`src/rtl/pipe_ctrl_pkg.sv`:
```
// rtl/pipe_ctrl_pkg.sv - shared types and constants for the pipeline stall controller
package pipe_ctrl_pkg;

  // Controller state: free-running pipe or frozen on an outstanding data-memory access
  typedef enum logic {
    RUN      = 1'b0,
    MEM_WAIT = 1'b1
  } state_t;

  // Architectural $zero never creates a load-use dependency
  localparam logic [4:0] REG_ZERO = 5'd0;

  // Default number of MEM_WAIT cycles tolerated before flagging a timeout
  localparam int TIMEOUT_CYC_DEF = 255;

endpackage

```
`src/rtl/pipe_stall_ctrl_mem_wait_timer.sv`:
```
// rtl/pipe_stall_ctrl_mem_wait_timer.sv - saturating MEM_WAIT cycle counter with sticky timeout flag
module mem_wait_timer #(
  parameter int TIMEOUT_CYC = 255,
  parameter int TMO_W       = 8
) (
  input  logic clk_i,
  input  logic rst_i,
  input  logic clear,
  input  logic enable,
  output logic timeout
);

  localparam logic [TMO_W-1:0] CNT_MAX  = '1;
  localparam logic [TMO_W-1:0] CNT_LAST = TMO_W'(TIMEOUT_CYC - 1);

  logic [TMO_W-1:0] cnt;

  // Count wait cycles (saturating); the flag latches once the limit is reached and holds until reset
  always_ff @(posedge clk_i) begin
    if (!rst_i) begin
      cnt     <= '0;
      timeout <= 1'b0;
    end else if (clear) begin
      cnt <= '0;
    end else if (enable) begin
      if (cnt != CNT_MAX) begin
        cnt <= cnt + 1'b1;
      end
      if (cnt == CNT_LAST) begin
        timeout <= 1'b1;
      end
    end
  end

endmodule

```
`src/rtl/pipe_stall_ctrl.sv`:
```
// rtl/pipe_stall_ctrl.sv - load-use / memory-wait stall and flush controller (optional PIPE_STALL_PERF_EN)
module pipe_stall_ctrl
  import pipe_ctrl_pkg::*;
#(
  parameter int TIMEOUT_CYC = TIMEOUT_CYC_DEF,
  parameter int TMO_W       = 8
) (
  input  logic        clk_i,
  input  logic        rst_i,
  input  logic        idex_memRead_i,
  input  logic [4:0]  idex_rt_i,
  input  logic [4:0]  ifid_rs_i,
  input  logic [4:0]  ifid_rt_i,
  input  logic        branch_taken_i,
  input  logic        dmem_req_i,
  input  logic        dmem_ack_i,
  output logic        pc_write_o,
  output logic        ifid_write_o,
  output logic        ifid_flush_o,
  output logic        idex_stall_o,
  output logic        idex_bubble_o,
  output logic        exmem_stall_o,
  output logic        memwb_bubble_o,
  output logic        busy_o,
  output logic        timeout_o,
  output logic [31:0] stall_cycles_o
);

  state_t state, state_next;
  logic   flush_pend;
  logic   mem_stall;
  logic   load_use;
  logic   access_start;

  // State register; reset abandons any outstanding access
  always_ff @(posedge clk_i) begin
    if (!rst_i) state <= RUN;
    else        state <= state_next;
  end

  // Next state and hazard outputs; reset forces a bubbled, non-advancing pipe
  always_comb begin
    state_next     = state;
    mem_stall      = 1'b0;
    load_use       = 1'b0;
    access_start   = 1'b0;
    pc_write_o     = 1'b1;
    ifid_write_o   = 1'b1;
    ifid_flush_o   = 1'b0;
    idex_stall_o   = 1'b0;
    idex_bubble_o  = 1'b0;
    exmem_stall_o  = 1'b0;
    memwb_bubble_o = 1'b0;
    busy_o         = (state == MEM_WAIT);

    case (state)
      RUN: begin
        if (dmem_req_i && !dmem_ack_i) begin
          mem_stall    = 1'b1;
          access_start = 1'b1;
          state_next   = MEM_WAIT;
        end
      end
      MEM_WAIT: begin
        if (dmem_ack_i) state_next = RUN;
        else            mem_stall  = 1'b1;
      end
      default: state_next = RUN;
    endcase

    load_use = !mem_stall && idex_memRead_i && (idex_rt_i != REG_ZERO) &&
               ((idex_rt_i == ifid_rs_i) || (idex_rt_i == ifid_rt_i));

    if (mem_stall) begin
      pc_write_o     = 1'b0;
      ifid_write_o   = 1'b0;
      idex_stall_o   = 1'b1;
      exmem_stall_o  = 1'b1;
      memwb_bubble_o = 1'b1;
    end else if (load_use) begin
      pc_write_o    = 1'b0;
      ifid_write_o  = 1'b0;
      idex_bubble_o = 1'b1;
    end else begin
      ifid_flush_o = branch_taken_i || flush_pend;
    end

    if (!rst_i) begin
      pc_write_o     = 1'b0;
      ifid_write_o   = 1'b0;
      ifid_flush_o   = 1'b1;
      idex_stall_o   = 1'b0;
      idex_bubble_o  = 1'b1;
      exmem_stall_o  = 1'b0;
      memwb_bubble_o = 1'b1;
      busy_o         = 1'b0;
    end
  end

  // Remember a taken branch seen while frozen so it flushes IF/ID on the first free cycle
  always_ff @(posedge clk_i) begin
    if (!rst_i)                           flush_pend <= 1'b0;
    else if (mem_stall && branch_taken_i) flush_pend <= 1'b1;
    else if (ifid_flush_o)                flush_pend <= 1'b0;
  end

  mem_wait_timer #(
    .TIMEOUT_CYC(TIMEOUT_CYC),
    .TMO_W      (TMO_W)
  ) u_timer (
    .clk_i  (clk_i),
    .rst_i  (rst_i),
    .clear  (access_start),
    .enable (state == MEM_WAIT),
    .timeout(timeout_o)
  );

`ifdef PIPE_STALL_PERF_EN
  logic [31:0] perf_cnt;

  // Count cycles in which the PC is held, saturating at all-ones
  always_ff @(posedge clk_i) begin
    if (!rst_i) begin
      perf_cnt <= 32'd0;
    end else if (!pc_write_o && (perf_cnt != 32'hFFFF_FFFF)) begin
      perf_cnt <= perf_cnt + 32'd1;
    end
  end

  assign stall_cycles_o = perf_cnt;
`else
  assign stall_cycles_o = 32'd0;
`endif

endmodule
```
`config.mk`:
```
export PLATFORM = ihp-sg13g2
export DESIGN_NAME = pipe_stall_ctrl
export DESIGN_NICKNAME = d
export VERILOG_FILES = /design/src/rtl/pipe_ctrl_pkg.sv /design/src/rtl/pipe_stall_ctrl_mem_wait_timer.sv /design/src/rtl/pipe_stall_ctrl.sv
export SDC_FILE = /design/constraint.sdc
export NUM_CORES = 1
export LEC_CHECK = 0
export ABC_AREA = 1
export BUFFER_PORTS_ARGS = -buffer_cell sg13g2_buf_1
export CELL_PAD_IN_SITES_DETAIL_PLACEMENT = 0
export CELL_PAD_IN_SITES_GLOBAL_PLACEMENT = 1
export CORE_MARGIN = 17
export CORE_UTILIZATION = 29
export CTS_BUF_LIST = sg13g2_buf_4 sg13g2_buf_8
export DETAILED_ROUTE_END_ITERATION = 7
export PLACE_DENSITY_LB_ADDON = 0.1
export REMOVE_ABC_BUFFERS = 1
export SYNTH_ARGS = -nofsm -noshare
export SYNTH_HDL_FRONTEND = slang
export SYNTH_HIERARCHICAL = 1
export SYNTH_SLANG_ARGS = --single-unit
```
`constraint.sdc`:
```
create_clock -name clk_i -period 0.9 [get_ports clk_i]
set_input_delay 0.045 -clock clk_i [delete_from_list [all_inputs] [get_ports clk_i]]
set_output_delay 0.045 -clock clk_i [all_outputs]
set_load 0.005 [all_outputs]
```
==> metrics.md, run 1 <==
| Metric | Value |
|---|---|
| Critical Path Sink Type | flip-flop |
| Critical-path cell list | nand2_2, nor2b_2, nand4_1, buf_4, nand2_2, nand2_1, a21oi_2 |
| Pre-CTS setup slack | -19.48 ps |
| F_max | between 1000 and 1500 MHz |
| Final setup viols | 3 |
| Power per cell area | 467.7 nW/um^2 |
| Top_reg_cell synth | dfrbpq_1 |
| Rel. slew slack | between 90% and 100% |
| Area growth syn-to-layout | 30.37% |
| RSZ-0062 raised after global routing | true |
| Max-slew violation count | 0 |
| WS Path Type | flip-flop to flip-flop |
| Final WL | about 3.8 mm |
| First-pass GRT wire length | approximately 5.9 mm |
| Slowest CP cell | dfrbpq_2 |
| Placed Area | about 2100 sq um |
| IO Pins | 62 |
| Most common cell on crit path | nand2_2 |
| DRC | 0 |
| Total CTS buffers | 3 |
| Layout cell share with drive strength beyond 1 | about 18% |
| Vias in the first global route | 970 |
| Ys Warns | 4 |
| Clock period minus final worst setup slack | between 900 and 1000 ps |
| Startpoint types | flip-flop |
| Via count | 906 |
| Non-Filler Instances | around 220 |
| CP required | approximately 950 ps |
| Placed instance count | just over 200 |
| Tapcell count | 0 |
| WP data arrival | ~970 ps |
| Antenna violations before repair | 0 |
| Worst hold path class | primary input to flip-flop |
| Final Hold Viols | 0 |
| Post-synthesis sequential area ratio | ~30% |
| Final #Nets | 240 |
| Clock sink total | 11 |
| Clock transition at path regs | around 40 ps |
| Gate Count Post-Synth | approximately 160 |
| Critical Path Fanout Max | 5 |
| Violated checks | negative setup slack |
| Filler Cells Inserted | about 410 |
| Leakage power total | ~220 nW |
| Routed WL per cell | ~18 um |
| Status | finished, violations left |
| Die X | roughly 110 um |
| Starting Density | between 30% and 40% |
| Core Area | approximately 6000 sq um |
| Max-fanout violation count | 0 |
| # diodes | 0 |
| Commonest non-fill, non-tap cells in the layout | 45 x buf_1, 32 x tielo, 24 x nand2_1, 17 x inv_1, 11 x tiehi |
| Final Instance Area | ~2300 sq um |
| Commonest non-fill, non-tap cell in the layout | buf_1 |
| CTS H-tree depth | 1 |
| WL Metal2 | ~2.2 mm |
| Distinct cells, synth | 22 |
| Post-DP HPWL | ~3.3 mm |
| #FFs+latches synth | 11 |
| Tightest Pin Transition | about 150 ps |
| Critical Path Max Stage Delay | 200 ps |
| CTS tree | built |
| Largest net degree at the start of global routing | 7 |
| Overall routing resource usage | 4.325% |
| Clk buf depth | 2 |
| Total grt overflow | 0 |
| Post-Syn Area | about 1800 sq um |
| Worst skew pair latency | roughly 170 ps |
| Mean Syn Cell Area | between 10 and 15 sq um |
| Iteration-0 DRC count of the detailed router | just under 50 |
| Root buf cell | buf_4 |
| Post-DRT Antenna Nets | 0 |
| Placer Congestion | around 0.57 |
| Cell row count | 20 |
| Metal4 wire len | between 10 and 15 um |
| Die area | 12500 sq um |
| PortBufs | 29 |
| Vias per cell | 4.156 |
| Final WS setup | -19.62 ps |
| Die Ht | ~110 um |
| Clk_skew | ~1.1 ps |
| Peak supply drop | 0.003573 V |
| Maxcap violations | 0 |
| DR pass1 iterations | 4 |
| CTS Hold Bufs | 0 |
| Metal3 wire len | between 1.5 and 2 mm |
| Setup Total Neg Slack | -22.11 ps |
| Final Cycle Share | 102.2% |
## repair_timing
item                                    in CTS  in global routing
endpoints found under the setup margin      10                 14
resized for setup                           10                 12
gates cloned                                 0                  0
setup buffers                                4                  5
hold endpoints to repair                     0                  0
pin swaps                                    2                  5
## report_power, final
group | total [mW] | switching [mW] | internal, mW
sequential | 0.672 | 0.00263 | 0.669
clock | 0.237 | 0.110 | 0.126
combinational | 0.163 | 0.0986 | 0.0643
## routing by layer
layer	part of all wire, %	vias to the layer above	GRT usage (%)
Metal1	-	533	-
Metal2	57	369	10.65
Metal3	43	4	7.079
Metal4	0.29	0	0
Metal5	0	-	0
## through the flow
step	util, %	power (mW)	hold slack [ps]
finish	39.19	1.071	52.77
global route	39.19	1.124	59.12
CTS	37.86	1.069	45.31
detailed placement	36.02	0.8179	218.7
global placement	36.02	0.8162	219.0
floorplan	-	0.7606	121.0
## logic make-up after synthesis
group / count (synthesis) / synth area share, %
simple gates: 65 / 30.79
other cells: 3 / 1.240
flops: 11 / 30.68
compound gates: 10 / 5.785
xor+xnor: 12 / 9.917
buf+inv: 57 / 21.59
## final timing paths
path	from	endpoint	slack [ps]	depth (start not counted)
max	u_timer/cnt[3]	u_timer/cnt[2]	-20	7
min	rst_i	u_timer/timeout	50	3
max reg2reg	u_timer/cnt[3]	u_timer/cnt[2]	-20	7
min reg2reg	u_timer/timeout	u_timer/timeout	290	2
## flip-flops by register name, summed over array words and instances, names as in the netlist
register	count
u_timer/cnt	8
flush_pend	1
state	1
u_timer/timeout	1
## cell type report
type	count	area (sq um)	share of cell area, %
Clock buffer	3	43.55	1.902
Tie cell	43	312.1	13.63
Multi-Input combinational cell	87	860.0	37.56
Clock inverter	1	5.443	0.2377
Timing Repair Buffer	51	391.9	17.12
Inverter	22	130.6	5.705
Sequential cell	11	546.1	23.85
## cell usage after synthesis, types with 3 or more instances
library cell  instances  area [sq um]
a21oi_1               7         63.50
inv_1                19         103.4
dfrbpq_1             11         538.9
nand2_1              27         196.0
xnor2_1               9         130.6
buf_1                35         254.0
xor2_1                3         43.55
nand3_1               9         81.65
nor3_1                4         36.29
inv_2                 3         21.77
nor2_1               12         87.09
nand2_2               6         65.32
## critical path, delay by kind of cell, from the launching register on
| family | cells | cell delay (ps) |
|---|---|---|
| AND/OR/NAND/NOR | 5 | 410 |
| flip-flops | 1 | 200 |
| buffers and inverters | 1 | 120 |
| AO/OA/AOI/OAI | 1 | 70 |
No activity file was read; power rests on OpenSTA's default activity.
==> run 2, diff against run 1 <==
Settings changed: SETUP_SLACK_MARGIN set to 0.4.
==> run 2 against run 1 <==
Effect of this change: the flow still finishes with violations (negative setup slack); clock power barely moved; sequential share of layout area fell by 1.3 points; first-iteration DRC count fell by 2.0%; largest power group unchanged; sequential power barely moved; via count fell by 0.33%; cell area rose by 5.7%; power rose by 1.7%.
==> metrics.md, run 2 (synthesis results as in run 1) <==
| Metric | Value |
|---|---|
| R2R cell count | 7 (unchanged) |
| Startpoint types | flip-flop |
| Total CTS buffers | 3 (unchanged) |
| CTS tree | built |
| Overall routing resource usage | 4.308% (-0.017 points) |
| Tapcell count | 0 (unchanged) |
| Leakage power total | 218.2 nW (-2.4%) |
| Setup Total Neg Slack | -21.00 ps (+1.113 ps) |
| Final setup viols | 1 (-2) |
| Max reg flops | 8 (unchanged) |
| Layer with the highest usage | Metal2 |
| Critical Path Max Stage Delay | 200 ps (about the same) |
| Max-fanout violation count | 0 (unchanged) |
| Status | finished, violations left |
| Rel. slew slack | 94.12% (about the same) |
| Commonest non-fill, non-tap cell in the layout | buf_1 |
| Antenna violations before repair | 0 (unchanged) |
| Final Hold Viols | 0 (unchanged) |
| GR Layer Usage Metal4 | 0% (unchanged) |
| First-pass GRT wire length | 5.896 mm (-0.49%) |
| Metal4 wire len | 15 um (+36%) |
| Hold path endpoint | flush_pend |
| Metal3 wire len | 1.621 mm (-0.92%) |
| Most common cell on crit path | nand2_2 |
| Clock transition at path regs | 50 ps (about the same) |
| Critical R2R Launch | u_timer/cnt[3] |
| Vias per cell | 4.068 (-2.1%) |
| Clk_skew | 1.614 ps (+0.4760 ps) |
| Fin util | 41.43% (+2.2 points) |
| Hold slack | 49.46 ps (-3.314 ps) |
| Final #Nets | 244 (+1.7%) |
| Critical Path Sink Type | flip-flop |
| Vias in the first global route | 967 (-0.31%) |
| Die Ht | 111.8 um (unchanged) |
| WHS Path Cells | 3 (unchanged) |
| Tightest Pin Transition | 147.4 ps (-1.005 ps) |
| Placer Congestion | 0.5663 (unchanged) |
| Critical Path Fanout Max | 5 (unchanged) |
| WP data arrival | 970 ps (about the same) |
| IO Pins | 62 (unchanged) |
| Clk buf depth | 2 (unchanged) |
| Iteration-0 DRC count of the detailed router | 48 (-2.0%) |
| Commonest non-fill, non-tap cells in the layout | 39 x buf_1, 32 x tielo, 18 x nand2_1, 17 x inv_1, 15 x nand2_2 |
| Starting Density | 30.06% (unchanged) |
| RSZ-0062 raised after global routing | true |
| Final Cycle Share | 102.3% (+0.15 points) |
| Reg with most FFs | u_timer/cnt |
| Critical-path cell list | nand2_2, nor2b_2, nand4_1, buf_4, nand2_2, nand2_1, a21oi_2 |
| WL Metal2 | 2.253 mm (+2.8%) |
| DR pass1 iterations | 2 (-2) |
| PortBufs | 29 (unchanged) |
| Maxcap violations | 0 (unchanged) |
| DRC | 0 (unchanged) |
| Metal2 Track Usage GR | 10.69% (+0.039 points) |
| Clock period minus final worst setup slack | 921.0 ps (+1.381 ps) |
| Worst hold path class | primary input to flip-flop |
| Die X | 111.8 um (unchanged) |
| Max-slew violation count | 0 (unchanged) |
| R2r endpoint | u_timer/cnt[2] |
| Power per cell area | 450.0 nW/um^2 (-3.8%) |
| Post-DRT Antenna Nets | 0 (unchanged) |
| Peak supply drop | 0.002556 V (-28%) |
| Total grt overflow | 0 (unchanged) |
| Largest net degree at the start of global routing | 7 (unchanged) |
| # diodes | 0 (unchanged) |
| Clock sink total | 11 (unchanged) |
| Final WS setup | -21.00 ps (-1.381 ps) |
| Routed WL per cell | 17.52 um (-0.50%) |
| Area growth syn-to-layout | 37.81% |
| Hold Crit Start | branch_taken_i |
| WS Path Type | flip-flop to flip-flop |
| CTS Hold Bufs | 0 (unchanged) |
| Root buf cell | buf_4 |
| Via count | 903 (-0.33%) |
| Worst skew pair latency | 170 ps (about the same) |
| CTS H-tree depth | 1 (unchanged) |
| R2R Setup Slk | -20 ps (about the same) |
| F_max | 1086 MHz (-0.15%) |
| CP required | 950 ps (about the same) |
| Post-DP HPWL | 3.325 mm (unchanged) |
| Violated checks | negative setup slack |
| Cell row count | 20 (unchanged) |
| Core Area | 5842 sq um (unchanged) |
| Slowest CP cell | dfrbpq_2 |
| Layout cell share with drive strength beyond 1 | 26.58% (+8.7 points) |
| Die area | 12500 sq um (unchanged) |
| Final WL | 3.890 mm (+1.3%) |
| GR Layer Usage Metal3 | 6.992% (-0.087 points) |
==> run 2: where the power goes <==
part | internal (mW) | total, mW | switching [mW]
registers | 0.669 | 0.671 | 0.00250
clock network | 0.126 | 0.237 | 0.111
logic | 0.0772 | 0.181 | 0.104
==> run 2: area by class of cell <==
cell class                      count  area [sq um]
Inverter                           22         134.3
Clock inverter                      1         5.443
Multi-Input combinational cell     87         901.8
Sequential cell                    11         546.1
Tie cell                           43         312.1
Timing Repair Buffer               55         477.2
Clock buffer                        3         43.55
Fill cell                         404          3422
==> run 2: what timing repair did <==
| item | 4_1_cts | 5_1_grt |
|---|---|---|
| setup buffers | 6 | 7 |
| gates resized for setup | 25 | 21 |
| endpoints found under the setup margin | 20 | 20 |
| pin swaps | 3 | 6 |
==> run 2: metal layers <==
layer / vias to the layer above / share of wire, %
Metal1: 541 / -
Metal4: 0 / 0.39
Metal5: - / 0
Metal3: 2 / 42
Metal2: 360 / 58
==> run 2: worst max-delay path by stage <==
stage,start,end,slack [ps]
2_1_floorplan,u_timer/cnt[2],u_timer/cnt[1],-50
3_3_place_gp,u_timer/cnt[3],u_timer/cnt[0],2
3_5_place_dp,u_timer/cnt[2],u_timer/cnt[2],-20
4_1_cts,state,ifid_flush_o,5
5_1_grt,u_timer/cnt[3],u_timer/cnt[2],-110
6_report,u_timer/cnt[3],u_timer/cnt[2],-20
==> run 2: stage by stage <==
stage	cells	total power, mW	instance area, sq um	setup WS [ps]
final	222	1.089	2420	-21.00
after global routing	222	1.142	2420	-114.2
after CTS	215	1.081	2292	5.102
after detailed placement	205	0.8179	2105	-19.48
after global placement	205	0.8162	2105	2.214
after floorplan	163	0.7606	1793	-49.02
==> run 2: worst max-delay path: cells and delay by family (launching register included) <==
kind / cells / cell delay [ps]
and+or+nand+nor: 5 / 410
DFF: 1 / 200
buffers and inverters: 1 / 120
AOI/OAI and AO/OA: 1 / 70
==> run 3, diff against run 2 <==
Settings changed: ABC_AREA 1 to unset.
==> run 3 against run 2 <==
Effect of this change: the run still ends with negative setup slack unresolved; critical path depth down 1; clock power is 3% higher; worst hold slack better by 1.3 ps; final cell count fell by 18%; cell area fell by 9.3%; synthesized cell count shrank 22%; non-clock buffer count is 5 lower; fmax down 2.6%; clock skew increased by 1.4 ps; first-iteration DRC count up 6.3%; routed wire length down 5.0%; critical endpoint is now u_timer/cnt[3].
==> metrics.md, run 3 <==
| Metric | Value |
|---|---|
| Max-slew violation count | 0 (unchanged) |
| Post-Syn Area | 1593 sq um (-9.3%) |
| First-pass GRT wire length | 5.385 mm (-8.7%) |
| PortBufs | 29 (unchanged) |
| Post-synthesis sequential area ratio | 33.83% (+3.1 points) |
| Violated checks | negative setup slack |
| Top cells by area, synth | dfrbpq_1 34%, buf_1 15%, xor2_1 9.1% |
| Post-DRT Antenna Nets | 0 (unchanged) |
| Peak supply drop | 0.002660 V (+4.1%) |
| Leakage power total | 200.3 nW (-8.2%) |
| Top-count cell post-synth | buf_1 |
| Worst skew pair latency | 170 ps (about the same) |
| Non-Filler Instances | 183 (-18%) |
| Fin util | 41.62% (+0.20 points) |
| Hold slack | 50.74 ps (+1.277 ps) |
| Core Area | 5274 sq um (-9.7%) |
| Critical Path Sink Type | flip-flop |
| Maxcap violations | 0 (unchanged) |
| Final #Nets | 205 (-16%) |
| Status | finished, violations left |
| Routed WL per cell | 20.19 um (+15%) |
| Area leader, netlist | dfrbpq_1 |
| Final Hold Viols | 0 (unchanged) |
| Clk buf depth | 2 (unchanged) |
| #FFs+latches synth | 11 (unchanged) |
| Tapcell count | 0 (unchanged) |
| DRC | 0 (unchanged) |
| Gate Count Post-Synth | 124 (-22%) |
| Power per cell area | 492.3 nW/um^2 (+9.4%) |
| Clk_skew | 3.046 ps (+1.432 ps) |
| Commonest non-fill, non-tap cells in the layout | 36 x buf_1, 32 x tielo, 11 x tiehi, 10 x xor2_1, 8 x buf_2 |
| Final setup viols | 5 (+4) |
| WP data arrival | 990 ps (+20 ps) |
| Mean Syn Cell Area | 12.85 sq um (+16%) |
| Via count | 810 (-10%) |
| Top_reg_cell synth | dfrbpq_1 |
| Critical Path Fanout Max | 6 (+1) |
| Root buf cell | buf_4 |
| Ys Warns | 4 (unchanged) |
| Clock transition at path regs | 50 ps (about the same) |
| Final Cycle Share | 105.1% (+2.7 points) |
| Final Instance Area | 2195 sq um (-9.3%) |
| Clock period minus final worst setup slack | 945.5 ps (+24.48 ps) |
| Tightest Pin Transition | 190.0 ps (+42.57 ps) |
| Placed instance count | 165 (-20%) |
| RSZ-0062 raised after global routing | true |
| Max reg flops | 8 (unchanged) |
| Layout cell share with drive strength beyond 1 | 20.22% (-6.4 points) |
| Total grt overflow | 0 (unchanged) |
| Rel. slew slack | 92.42% (-1.7 points) |
| CTS H-tree depth | 1 (unchanged) |
| Die area | 11690 sq um (-6.5%) |
| Startpoint types | flip-flop |
| CTS tree | built |
| Die Ht | 108.1 um (-3.3%) |
| Clock sink total | 11 (unchanged) |
| Worst hold path class | primary input to flip-flop |
| Post-DP HPWL | 2.959 mm (-11%) |
| Placer Congestion | 0.5581 (-1.4%) |
| WS Path Type | flip-flop to flip-flop |
| DR pass1 iterations | 4 (+2) |
| # diodes | 0 (unchanged) |
| Cell row count | 19 (-5.0%) |
| CTS Hold Bufs | 0 (unchanged) |
| Total CTS buffers | 3 (unchanged) |
| Pwr Total | 1.081 mW (-0.76%) |
| Area growth syn-to-layout | 37.81% (about the same) |
| Max-fanout violation count | 0 (unchanged) |
| F_max | 1058 MHz (-2.6%) |
| Die X | 108.1 um (-3.3%) |
| Commonest non-fill, non-tap cell in the layout | buf_1 |
| Final WS setup | -45.48 ps (-24.48 ps) |
| Antenna violations before repair | 0 (unchanged) |
| Top cells by count, synth | 34 x buf_1, 11 x dfrbpq_1, 10 x a21oi_1, 10 x xor2_1, 9 x nor3_1 |
| Largest net degree at the start of global routing | 7 (unchanged) |
| Reg with most FFs | u_timer/cnt |
| Overall routing resource usage | 4.124% (-0.18 points) |
| Iteration-0 DRC count of the detailed router | 51 (+6.3%) |
| Starting Density | 30.20% (+0.14 points) |
| IO Pins | 62 (unchanged) |
| CP required | 940 ps (about the same) |
| Final WL | 3.694 mm (-5.0%) |
| Vias in the first global route | 822 (-15%) |
| Storage element area | 546.1 sq um (unchanged) |
| Placed Area | 1874 sq um (-11%) |
| Multi-input gate area in the final layout | 794.7 sq um (-12%) |
| Distinct cells, synth | 27 (+23%) |
| Vias per cell | 4.426 (+8.8%) |
| Filler Cells Inserted | 352 (-13%) |
| Area share of the largest cell type after synthesis | 33.83% (+3.1 points) |
| Pre-CTS setup slack | 36.20 ps (+55.69 ps) |
| Setup Total Neg Slack | -154.9 ps (-133.9 ps) |
run 3: layer usage:
layer	wire [um]	GRT usage (%)	share of wire [%]	vias to the layer above
Metal4	31	0	0.84	0
Metal3	1523	6.022	41	11
Metal5	0	0	0	-
Metal2	2139	11.18	58	337
Metal1	-	-	-	462
run 3: final timing paths:
| check | slack [ps] | cells past startpoint | startpoint | end |
|---|---|---|---|---|
| worst max-delay path | -50 | 6 | state | u_timer/cnt[3] |
| worst min-delay path | 50 | 2 | dmem_ack_i | state |
| worst max register to register | -50 | 6 | state | u_timer/cnt[3] |
| worst min register to register | 310 | 2 | u_timer/cnt[4] | u_timer/cnt[4] |
run 3: layout make-up:
class / instances / area share (%)
tie: 43 / 14.21
sequential: 11 / 24.88
multi-input combinational: 70 / 36.20
inverter: 5 / 1.240
clock inverter: 1 / 0.2479
timing repair buffer: 50 / 21.24
clock buffer: 3 / 1.983
run 3: worst max-delay path, stage by stage (launching register included):
cell and delay (ps):
dfrbpq_2 190, buf_1 80, buf_8 80, and3_2 180, buf_8 90, a21oi_1 60
nor3_1 120
run 3: kinds of logic after synthesis:
family          after synthesis  share of synthesized area (%)
simple gates                 43                          26.65
mux                           1                          1.139
xor+xnor                     10                          9.112
compound gates               16                          9.223
buf+inv                      40                          18.68
flops                        11                          33.83
other cells                   3                          1.367
run 3: power by group:
group	switching (mW)	internal, mW
Sequential	0.00262	0.666
Clock	0.116	0.126
Combinational	0.0889	0.0805
run 3: timing repair:
item / CTS / global route
pin swaps: 10 / 8
endpoints found under the hold margin: 0 / 0
endpoints found under the setup margin: 20 / 20
setup buffers: 10 / 4
resized for setup: 7 / 26
